### src/rtl/sdram_port_arb.sv
// sdram_port_arb: burst-bounded round-robin arbiter for the SDRAM command port
// Define SDRAM_ARB_STATS_EN to build the saturating write/read command counters.
module sdram_port_arb #(
  parameter int BURST_MAX = 16,
  parameter int RD_OUTST_MAX = 4,
  parameter int AW = 24,
  parameter int DW = 16
) (
  input  logic          sdram_clk,
  input  logic          rst,
  input  logic          sdram_init_done,
  input  logic          wr_valid,
  output logic          wr_ready,
  input  logic [AW-1:0] wr_addr,
  input  logic [DW-1:0] wr_data,
  input  logic          rd_req_valid,
  output logic          rd_req_ready,
  input  logic [AW-1:0] rd_addr,
  output logic [DW-1:0] rd_data,
  output logic          rd_data_valid,
  output logic          cmd_valid,
  input  logic          cmd_ready,
  output logic          cmd_wr,
  output logic [AW-1:0] cmd_addr,
  output logic [DW-1:0] cmd_wdata,
  input  logic [DW-1:0] sdram_rdata,
  input  logic          sdram_rdata_valid,
  output logic          err_unexp_rdata,
  output logic [31:0]   wr_cmd_cnt,
  output logic [31:0]   rd_cmd_cnt
);
  localparam int BW = $clog2(BURST_MAX);
  localparam int OW = $clog2(RD_OUTST_MAX + 1);
  typedef enum logic [2:0] {INIT, ARB, WR_GNT, RD_GNT, TURN} state_t;
  state_t state_q;
  logic last_rd_q, err_q;
  logic [BW-1:0] burst_q;
  logic [OW-1:0] outst_q, outst_d;
  logic wr_g, rd_g, rd_ok, rd_elig, hs, at_max, rel, pick_rd;
  always_comb begin
    wr_g = state_q == WR_GNT;
    rd_g = state_q == RD_GNT;
    rd_ok = outst_q < OW'(RD_OUTST_MAX);
    rd_elig = rd_req_valid & rd_ok;
    cmd_valid = sdram_init_done & (wr_g ? wr_valid : rd_g & rd_elig);
    cmd_wr = wr_g;
    cmd_addr = wr_g ? wr_addr : rd_g ? rd_addr : '0;
    cmd_wdata = wr_g ? wr_data : '0;
    wr_ready = sdram_init_done & wr_g & cmd_ready;
    rd_req_ready = sdram_init_done & rd_g & cmd_ready & rd_ok;
    hs = cmd_valid & cmd_ready;
    at_max = burst_q == BW'(BURST_MAX - 1);
    // release only when the other side wants the port; otherwise the grant parks
    rel = (wr_g ? rd_elig : wr_valid) & ((wr_g ? !wr_valid : !rd_elig) | (hs & at_max));
    pick_rd = rd_elig & (!wr_valid | !last_rd_q);
    outst_d = outst_q + OW'(hs & rd_g) - OW'(sdram_rdata_valid && outst_q != '0);
  end
  always_ff @(posedge sdram_clk) begin
    if (rst) begin
      state_q <= INIT;
      last_rd_q <= 1'b1;
      burst_q <= '0;
      outst_q <= '0;
      err_q <= 1'b0;
    end else begin
      outst_q <= outst_d;
      if (sdram_rdata_valid && outst_q == '0) err_q <= 1'b1;
      if (!sdram_init_done) state_q <= INIT;
      else case (state_q)
        INIT: state_q <= ARB;
        ARB: if (wr_valid || rd_elig) begin
          state_q <= pick_rd ? RD_GNT : WR_GNT;
          last_rd_q <= pick_rd;
          burst_q <= '0;
        end
        WR_GNT, RD_GNT: begin
          if (rel) state_q <= TURN;
          if (hs && !at_max) burst_q <= burst_q + BW'(1);
        end
        default: state_q <= ARB;
      endcase
    end
  end
  assign rd_data = sdram_rdata;
  assign rd_data_valid = sdram_rdata_valid;
  assign err_unexp_rdata = err_q;
`ifdef SDRAM_ARB_STATS_EN
  logic [31:0] wr_cnt_q, rd_cnt_q;
  always_ff @(posedge sdram_clk) begin
    if (rst) begin
      wr_cnt_q <= '0;
      rd_cnt_q <= '0;
    end else begin
      if (hs && wr_g && !(&wr_cnt_q)) wr_cnt_q <= wr_cnt_q + 32'd1;
      if (hs && rd_g && !(&rd_cnt_q)) rd_cnt_q <= rd_cnt_q + 32'd1;
    end
  end
  assign wr_cmd_cnt = wr_cnt_q;
  assign rd_cmd_cnt = rd_cnt_q;
`else
  assign wr_cmd_cnt = '0;
  assign rd_cmd_cnt = '0;
`endif
endmodule

### config.mk
export PLATFORM = asap7
export DESIGN_NAME = sdram_port_arb
export DESIGN_NICKNAME = d
export VERILOG_FILES = /design/src/rtl/sdram_port_arb.sv
export SDC_FILE = /design/constraint.sdc
export NUM_CORES = 1
export LEC_CHECK = 0
export BUFFER_PORTS_ARGS = -buffer_cell BUFx2_ASAP7_75t_R
export CORE_MARGIN = 1
export CORE_UTILIZATION = 38
export CORNER = TC
export DETAILED_ROUTE_END_ITERATION = 6
export PLACE_DENSITY = 0.83
export SETUP_SLACK_MARGIN = 50.0
export SYNTH_ARGS = -nofsm -noshare
export SYNTH_HDL_FRONTEND = slang
export SYNTH_SLANG_ARGS = --single-unit
### constraint.sdc
# times in ps, capacitances in fF
create_clock -name sdram_clk -period 320 [get_ports sdram_clk]
set_clock_uncertainty 5 [all_clocks]
set_input_delay 64 -clock sdram_clk [delete_from_list [all_inputs] [get_ports sdram_clk]]
set_output_delay 64 -clock sdram_clk [all_outputs]
set_load 5 [all_outputs]
==> metrics.yaml, run 1 <==
avgSynthCellArea_um2: 0.09396
initialDrtViolationCount: 45
p_seq_share_pct: 24.9
clkPwrFrac_pct: 13.7
rsz0062_at_grt: "true"
synthArstFlopShare_pct: 0
synth_compound_area_share_pct: 15.46
fin_area_um2: 39.16
worst_pin_slew_ps: 56.77
maxCapViolCount: 0
drtPass1Iterations: 2
synthAdderAreaFrac_pct: 1.322
numCtsBuffers: 3
grt_pass1_vias: 2509
synthSimpleGateAreaFrac_pct: 39.60
grt_use_total_pct: 8.785
synth-xor-area-share_pct: 1.264
min-delay-start: "rst"
syn_to_final_growth_pct: 54.37
timing.hold.ws_ps: 48.04
vias_per_cell: 5.597
final_util_pct: 61.75
hold_violations: 0
required_ps: 251
nets: 483
power.leakage_nw: 47.99
fmax_mhz: 3245
fill_cells: 351
critPathKind: "flop to primary output"
num_rows: 29
grt_remaining_overflow: 0
insertion_delay_ps: 42
netlist_instances: 270
p_sw_mw: 0.09362
internal_power_mw: 0.1365
grt_pass1_wl_um: 1161
cts_tree: "done"
netSwitchingFraction_pct: 40.68
portBuffers: 116
drive_gt1_share_pct: 64.21
h-tree-depth: 1
dp.cells: 423
drv_slew: 0
route.detailed.drc: 0
ys.flop_type: "DFFHQNx1"
ys_ff_latch: 12
design.core.area_um2: 63.42
routabilityCongestion: 0.5440
cts_sinks: 12
p_comb_share_pct: 61.5
netlist_area_um2: 25.37
ant_nets: 0
pwr_density_cell_mw_per_mm2: 5877
synth_warnings: 1
min_period_ps: 308.2
clk_pin_slew_worst_paths_ps: 25
synth_comb_area_leader: "simple AND/OR/NAND/NOR gates"
wl_per_cell_um: 1.761
via_count: 2530
yosys-top-cells-count: "92 x BUFx2, 72 x AND2x2, 28 x AO21x1"
grt_start_max_net_pins: 17
antennaDiodeCount: 0
min_period_over_period_pct: 96.31
run_status: "finished, final reports clean"
fin_tns_setup_ps: 0
hold_path.class: "input pin to flop"
synthTopCellsByArea: "BUFx2 26%, AND2x2 25%, DFFHQNx1 14%, AO21x1 9.7%, OA21x2 4.0%"
end_kind: "primary output"
drt_wl_total_um: 796
synth.distinct_cells: 29
finalSetupViolations: 0
worstPathMaxFanout: 5
cts_buffer_depth: 2
synth.most_common_cell: "BUFx2"
io_pins: 213
placed_cell_area_um2: 32.88
initial_core_util_pct: 40.00
start_kind: "flop"
cp.arrival_ps: 239
synth_top_cell_by_area: "BUFx2"
reg2reg_from: "state_q[0]"
dieArea_um2: 103.4
synth_top_area_share_pct: 26.44
die_x_um: 10.17
finalNonFillerCells: 452
synth-seq-area-share_pct: 13.79
cts_root_buffer: "BUFx2"
critPathLaunch: "state_q[0]"
maxSlewHeadroom_pct: 82.26
peakVddDrop_v: 0.001395
die_y_um: 10.17
dpl.hpwl_um: 599.7
final cells by class:
type                       instances  area (µm²)  area share (%)
inverter                          11      0.5540           1.415
multi-input combinational        154       15.91           40.62
tie                               64       2.799           7.148
timing repair buffer             149       14.35           36.63
tap                               58       1.691           4.319
sequential                        12       3.528           9.010
clock buffer                       4      0.3353          0.8563
path summary, 6_finish.rpt:
path	to	slack [ps]	cells after the start
hold / removal	burst_q[3]	48	3
hold reg to reg	err_unexp_rdata	63	2
setup / recovery	wr_ready	12	5
setup reg to reg	outst_q[2]	22	8
placed cells by master (no fill, tap or decap), types with 10 or more instances in the layout:
master and count:
DFFHQNx1 10, BUFx2 75, AO21x1 28, AND2x2 55
AND2x4 17, BUFx3 29, BUFx4f 20, OA21x2 10
BUFx6f 28, TIELOx1 64
power groups by stage:
stage / logic, mW / clock network (mW) / registers (mW)
2_1_floorplan: 0.117 / 0 / 0.0602
3_3_place_gp: 0.120 / 0 / 0.0597
3_5_place_dp: 0.121 / 0 / 0.0597
4_1_cts: 0.136 / 0.0316 / 0.0571
5_1_grt: 0.146 / 0.0334 / 0.0576
6_report: 0.141 / 0.0315 / 0.0572
cell families (layout without fill, tap and decap cells):
logic type	count (synthesis)	count (layout)
compound gates	42	42
xor+xnor	2	2
fa+ha+maj	2	2
buf+inv	103	164
flops	12	12
other cells	1	64
simple gates	108	108
per-stage QoR:
step                      power [mW]  setup slack, ps
after floorplan               0.1768            35.81
after global placement        0.1800            21.03
after detailed placement      0.1808            19.36
after CTS                     0.2246            7.939
after global routing          0.2374            1.873
final                         0.2302            11.80
layer usage:
metal	part of all wire [%]	track usage (%)	vias up	wire (µm)
M1	-	-	975	-
M2	30	16.55	1184	240
M3	43	16.66	243	339
M7	0	0	-	0
M6	0.38	0.4522	0	3
M4	14	4.633	116	115
M5	12	5.206	12	97
what timing repair did:
| item | in CTS | in global routing |
|---|---|---|
| hold buffers | 0 | 0 |
| hold endpoints to repair | 0 | 0 |
| cloned | 5 | 0 |
| setup buffers | 15 | 5 |
| setup endpoints to repair | 47 | 48 |
| pin swaps | 4 | 15 |
| resized for setup | 125 | 8 |
state kept, by name (all words and copies together), names as in the netlist:
signal	count
last_rd_q	1
err_unexp_rdata	1
burst_q	4
state_q	3
outst_q	3
worst max-delay path, cell delays in order (launching register included):
cell      delay [ps]
DFFHQNx1          61
BUFx3             26
AND3x4            32
BUFx6f            23
AND3x1            28
BUFx3             25
Power figures use the tool's default switching activity.
==> run 2, diff against run 1 <==
--- a/config.mk
+++ b/config.mk
@@ -7,10 +7,10 @@
 export LEC_CHECK = 0
 export BUFFER_PORTS_ARGS = -buffer_cell BUFx2_ASAP7_75t_R
 export CORE_MARGIN = 1
-export CORE_UTILIZATION = 38
+export CORE_UTILIZATION = 41
 export CORNER = TC
 export DETAILED_ROUTE_END_ITERATION = 6
-export PLACE_DENSITY = 0.83
+export PLACE_DENSITY_LB_ADDON = 0.25
 export SETUP_SLACK_MARGIN = 50.0
 export SYNTH_ARGS = -nofsm -noshare
 export SYNTH_HDL_FRONTEND = slang
==> constraint.sdc (replaced) <==
# times in ps, capacitances in fF
create_clock -name sdram_clk -period 400 [get_ports sdram_clk]
set_clock_uncertainty 5 [all_clocks]
set_input_delay 80 -clock sdram_clk [delete_from_list [all_inputs] [get_ports sdram_clk]]
set_output_delay 80 -clock sdram_clk [all_outputs]
set_load 5 [all_outputs]
==> run 2 against run 1 <==
  * Power shrank 30%
  * Register-to-register slack gained 71 ps
  * Setup slack gained 48 ps
  * Critical path depth shrank 1
  * Count of clock-buffer cells in the layout shrank 1
  * Die area shrank 5.9%
  * Largest cell class unchanged
  * Largest power group unchanged
==> metrics.yaml, run 2 (same netlist as run 1, synthesis figures left out) <==
maxCapViolCount: 0
regMostFlops: "burst_q"
routabilityCongestion: 0.5238
finalSetupViolations: 0
insertion_delay_ps: 41
wl_per_cell_um: 1.629
cpPeakStageDelay_ps: 72
end_kind: "primary output"
cts_tree: "done"
dpl.hpwl_um: 593.8
timing.hold.ws_ps: 62.40
vias_per_cell: 5.448
min_period_ps: 340.2
start_kind: "flop"
die_x_um: 9.866
die_y_um: 9.866
critPathKind: "flop to primary output"
worst_pin_slew_ps: 73.28
drtPass1Iterations: 3
hold_violations: 0
rsz0062_at_grt: "false"
totalPowerFinal_mw: 0.1610
m4WireLength_um: 113
clkPwrFrac_pct: 11.8
design.core.area_um2: 59.19
largest_register_ff_count: 4
numCtsBuffers: 3
grt_remaining_overflow: 0
pwr_density_cell_mw_per_mm2: 4979
initialDrtViolationCount: 42
grt_use_total_pct: 8.359
cts_buffer_depth: 2
worstPathMaxFanout: 18
dieArea_um2: 97.34
cp.arrival_ps: 255
nets: 454
h-tree-depth: 1
peakVddDrop_v: 0.001187
run_status: "finished, final reports clean"
syn_to_final_growth_pct: 27.47
drv_slew: 0
num_rows: 28
via_count: 2288
fin_tns_setup_ps: 0
power.leakage_nw: 31.15
cts_sinks: 12
grt_pass1_vias: 2264
drt_wl_total_um: 684
grt_pass1_wl_um: 1063
grt_start_max_net_pins: 30
antennaDiodeCount: 0
final_util_pct: 54.63
initial_core_util_pct: 42.86
layout_commonest_cell: "BUFx2"
p_comb_share_pct: 58.7
m3_length_um: 266
hold_path.class: "flop to flop"
drt-m2-wl_um: 220
portBuffers: 116
fmax_mhz: 2939
io_pins: 213
cts_root_buffer: "BUFx2"
fill_cells: 382
required_ps: 315
p_sw_mw: 0.06832
maxSlewHeadroom_pct: 77.10
min_period_over_period_pct: 85.06
mostFrequentLayoutCells: "119 x BUFx2, 71 x AND2x2, 64 x TIELOx1, 28 x AO21x1"
hold_buffers: 0
clk_pin_slew_worst_paths_ps: 21
ant_nets: 0
p_seq_share_pct: 29.4
crit_chain: "INVx2 -> AND3x2 -> AND3x1 -> BUFx2"
netSwitchingFraction_pct: 42.43
crit_slowest_cell: "DFFHQNx2"
largest_registers: "burst_q: 4 flops, outst_q: 3 flops, state_q: 3 flops"
drive_gt1_share_pct: 60.71
route.detailed.drc: 0
internal_power_mw: 0.09267
[run 2: cell count changes in the layout (fill, tap and decap cells not counted), sizes merged]
cell,before,now
BUF,153,123
[run 2: through the flow]
stage	instance area (µm²)	setup WS [ps]	std cells
2_1_floorplan	28.12	92.64	333
3_3_place_gp	31.74	76.99	415
3_5_place_dp	31.74	74.82	415
4_1_cts	32.09	50.29	418
5_1_grt	32.34	49.87	420
6_report	32.34	59.77	420
[run 2: area by class of cell]
cell class	count	area [µm²]	share of cell area, %
timing repair buffer	120	8.923	27.59
tap	56	1.633	5.050
inverter	11	0.5103	1.578
tie	64	2.799	8.656
multi-input combinational	154	14.73	45.54
clock buffer	3	0.2187	0.6763
sequential	12	3.528	10.91
[run 2: worst max-delay path, delay by kind of cell, from the launching register on]
kind / cells / cell delay, ps
and+or+nand+nor: 2 / 87
DFF: 1 / 72
buffers and inverters: 2 / 52
[run 2: timing repair]
action / CTS / global route
setup buffers: 0 / 2
pin swaps: 0 / 0
gates resized for setup: 5 / 3
hold endpoints to repair: 0 / 0
endpoints found under the setup margin: 44 / 42
[run 2: path summary, 6_finish.rpt]
check | start | end | slack [ps] | depth (start not counted)
max | state_q[1] | wr_ready | 60 | 4
min | err_unexp_rdata | err_unexp_rdata | 62 | 2
max reg2reg | state_q[2] | outst_q[2] | 93 | 7
min reg2reg | err_unexp_rdata | err_unexp_rdata | 62 | 2
[run 2: per-layer routing]
| metal | global-route usage [%] | vias to the layer above | part of all wire (%) |
|---|---|---|---|
| M7 | 0 | - | 0 |
| M2 | 15.77 | 1025 | 32 |
| M1 | - | 916 | - |
| M5 | 4.737 | 6 | 12 |
| M6 | 0.3342 | 0 | 0.29 |
| M3 | 15.36 | 226 | 39 |
| M4 | 5.209 | 115 | 17 |
[run 2: power groups by stage]
stage	clock, mW	combinational (mW)	sequential (mW)
2_1_floorplan	0	0.0927	0.0481
3_3_place_gp	0	0.0927	0.0488
3_5_place_dp	0	0.0932	0.0489
4_1_cts	0.0192	0.0936	0.0475
5_1_grt	0.0203	0.0993	0.0478
6_report	0.0190	0.0946	0.0474
==> run 3, diff against run 2 <==
--- a/config.mk
+++ b/config.mk
@@ -5,9 +5,10 @@
 export SDC_FILE = /design/constraint.sdc
 export NUM_CORES = 1
 export LEC_CHECK = 0
+export ABC_AREA = 1
 export BUFFER_PORTS_ARGS = -buffer_cell BUFx2_ASAP7_75t_R
 export CORE_MARGIN = 1
-export CORE_UTILIZATION = 41
+export CORE_UTILIZATION = 39
 export CORNER = TC
 export DETAILED_ROUTE_END_ITERATION = 6
 export PLACE_DENSITY_LB_ADDON = 0.25
==> run 3 against run 2 <==
  * Count of clock-buffer cells in the layout unchanged
  * Routed wire length down 2.9%
  * Utilization decreased by 1.7 points
  * Synthesized cell count fell by 12%
  * Sequential share of layout area grew 0.66 points
  * Hold slack lost 15 ps
  * Combinational power shrank 5.9%
  * Critical path depth increased by 1
  * Clock power shrank 3%
  * Non-clock buffer count grew 4
  * Highest routed layer unchanged
==> metrics.yaml, run 3 <==
largest_registers: "burst_q: 4 flops, outst_q: 3 flops, state_q: 3 flops"
netlist_area_um2: 23.04
p_comb_share_pct: 57.0
design.core.area_um2: 57.56
initial_core_util_pct: 40.02
synth_warnings: 1
die_x_um: 9.685
regMostFlops: "burst_q"
maxCapViolCount: 0
end_kind: "primary output"
final_util_pct: 52.96
drt-m2-wl_um: 185
finalSetupViolations: 0
peakVddDrop_v: 0.001148
yosys-top-cells-count: "90 x BUFx2, 24 x AND2x2, 24 x AO32x1"
fin_tns_setup_ps: 0
h-tree-depth: 1
die_y_um: 9.685
drtPass1Iterations: 3
synth_comb_area_leader: "buffers and inverters"
synth_top_area_share_pct: 28.48
cp.buffers_inverters: 3
synth.distinct_cells: 23
nets: 429
grt_use_total_pct: 8.014
synth-seq-area-share_pct: 15.19
p_sw_mw: 0.07074
ys_ff_latch: 12
maxSlewHeadroom_pct: 84.15
cts_root_buffer: "BUFx2"
avgSynthCellArea_um2: 0.09720
min_period_over_period_pct: 83.79
drt_wl_total_um: 664
cpLargestDelayFamily: "buffers and inverters"
io_pins: 213
m3_length_um: 260
netlist_instances: 237
portBuffers: 116
grt_pass1_vias: 2211
min_period_ps: 335.2
synth_compound_area_share_pct: 24.43
fmax_mhz: 2984
numCtsBuffers: 3
crit_slowest_cell: "DFFHQNx2"
cpPeakStageDelay_ps: 73
fill_cells: 333
hold_violations: 0
via_count: 2201
worst_pin_slew_ps: 50.73
power.leakage_nw: 28.30
required_ps: 315
grt_start_max_net_pins: 26
hold_buffers: 0
vias_per_cell: 5.572
ant_nets: 0
synthSimpleGateAreaFrac_pct: 24.94
insertion_delay_ps: 40
p_seq_share_pct: 31.2
grt_pass1_wl_um: 957
dpl.hpwl_um: 563.5
wl_per_cell_um: 1.681
synth.most_common_cell: "BUFx2"
synth_top_cell_by_area: "BUFx2"
ys.flop_type: "DFFHQNx1"
synthTopCellsByArea: "BUFx2 28%, DFFHQNx1 15%, AO32x1 12%, AND2x2 9.1%, AOI21x1 4.6%"
rsz0062_at_grt: "false"
worstPathMaxFanout: 16
mostFrequentLayoutCells: "119 x BUFx2, 64 x TIELOx1, 24 x AO32x1, 23 x AND2x2, 17 x INVx1"
routabilityCongestion: 0.5525
synthAdderAreaFrac_pct: 0.8861
dieArea_um2: 93.80
drv_slew: 0
synthArstFlopShare_pct: 0
netSwitchingFraction_pct: 45.29
clk_pin_slew_worst_paths_ps: 21
m4WireLength_um: 119
run_status: "finished, final reports clean"
internal_power_mw: 0.08543
antennaDiodeCount: 0
largest_register_ff_count: 4
grt_remaining_overflow: 0
start_kind: "flop"
num_rows: 28
critPathKind: "flop to primary output"
clkPwrFrac_pct: 11.8
layout_commonest_cell: "BUFx2"
pwr_density_cell_mw_per_mm2: 5123
cts_sinks: 12
cts_tree: "done"
crit_chain: "NAND3x2 -> INVx5 -> BUFx3 -> AND2x2 -> BUFx2"
initialDrtViolationCount: 70
synth-xor-area-share_pct: 1.519
hold_path.class: "flop to flop"
syn_to_final_growth_pct: 32.34
cp.arrival_ps: 250
cts_buffer_depth: 2
drive_gt1_share_pct: 49.85
route.detailed.drc: 0
## run 3: changes by cell type in the layout (fill, tap and decap cells not counted), sizes merged, moves of 5 or more
| cell | before | now |
|---|---|---|
| AO21 | 29 | 9 |
| AND3 | 8 | 3 |
| AO32 | 0 | 24 |
| AND5 | 5 | 0 |
| INV | 11 | 23 |
| OA21 | 10 | 4 |
| AOI21 | 1 | 9 |
| AND2 | 72 | 24 |
| NAND2 | 3 | 12 |
## run 3: worst paths after layout
path,startpoint,to,slack (ps),cells past startpoint
min reg2reg,burst_q[3],burst_q[3],47,1
max reg2reg,state_q[2],outst_q[1],82,10
max,state_q[2],cmd_wdata[3],65,5
min,burst_q[3],burst_q[3],47,1
## run 3: routing by layer
| layer | global-route usage, % | part of all wire (%) | vias to the layer above |
|---|---|---|---|
| M1 | - | - | 847 |
| M2 | 14.33 | 28 | 992 |
| M3 | 14.55 | 39 | 224 |
| M4 | 4.054 | 18 | 132 |
| M5 | 6.670 | 14 | 6 |
| M6 | 0.2937 | 0.30 | 0 |
| M7 | 0 | 0 | - |
## run 3: power groups by stage
stage	registers, mW	logic, mW	clock network (mW)
finish	0.0488	0.0890	0.0184
global route	0.0490	0.0931	0.0204
detailed placement	0.0504	0.0868	0
CTS	0.0490	0.0882	0.0188
global placement	0.0504	0.0868	0
floorplan	0.0500	0.0870	0
## run 3: kinds of logic after synthesis
logic type	after synthesis
flops	12
other cells	1
simple gates	59
xor+xnor	2
fa+ha+maj	1
compound gates	51
buf+inv	111
## run 3: through the flow
step / cells / power (mW) / area [µm²] / worst slack [ps] / hold slack (ps)
CTS: 393 / 0.1561 / 30.30 / 51.05 / 47.78
finish: 395 / 0.1562 / 30.49 / 64.85 / 47.31
global route: 395 / 0.1625 / 30.49 / 54.15 / 49.43
global placement: 383 / 0.1372 / 29.41 / 51.74 / 47.88
floorplan: 300 / 0.1371 / 25.79 / 101.5 / 46.28
detailed placement: 383 / 0.1372 / 29.41 / 47.97 / 48.00
## run 3: timing repair
item | CTS | global route
setup buffers | 5 | 2
gates resized for setup | 5 | 1
endpoints found under the setup margin | 42 | 27
pin swaps | 1 | 0
cloned | 2 | 0
## run 3: area by class of cell
type / count / area, µm² / share of cell area (%)
Timing Repair Buffer: 124 / 9.156 / 30.03
Timing Repair inverter: 2 / 0.1166 / 0.3826
Inverter: 21 / 1.050 / 3.443
Clock buffer: 3 / 0.2187 / 0.7174
Sequential cell: 12 / 3.528 / 11.57
Tie cell: 64 / 2.799 / 9.182
Multi-Input combinational cell: 113 / 11.98 / 39.31
Tap cell: 56 / 1.633 / 5.356
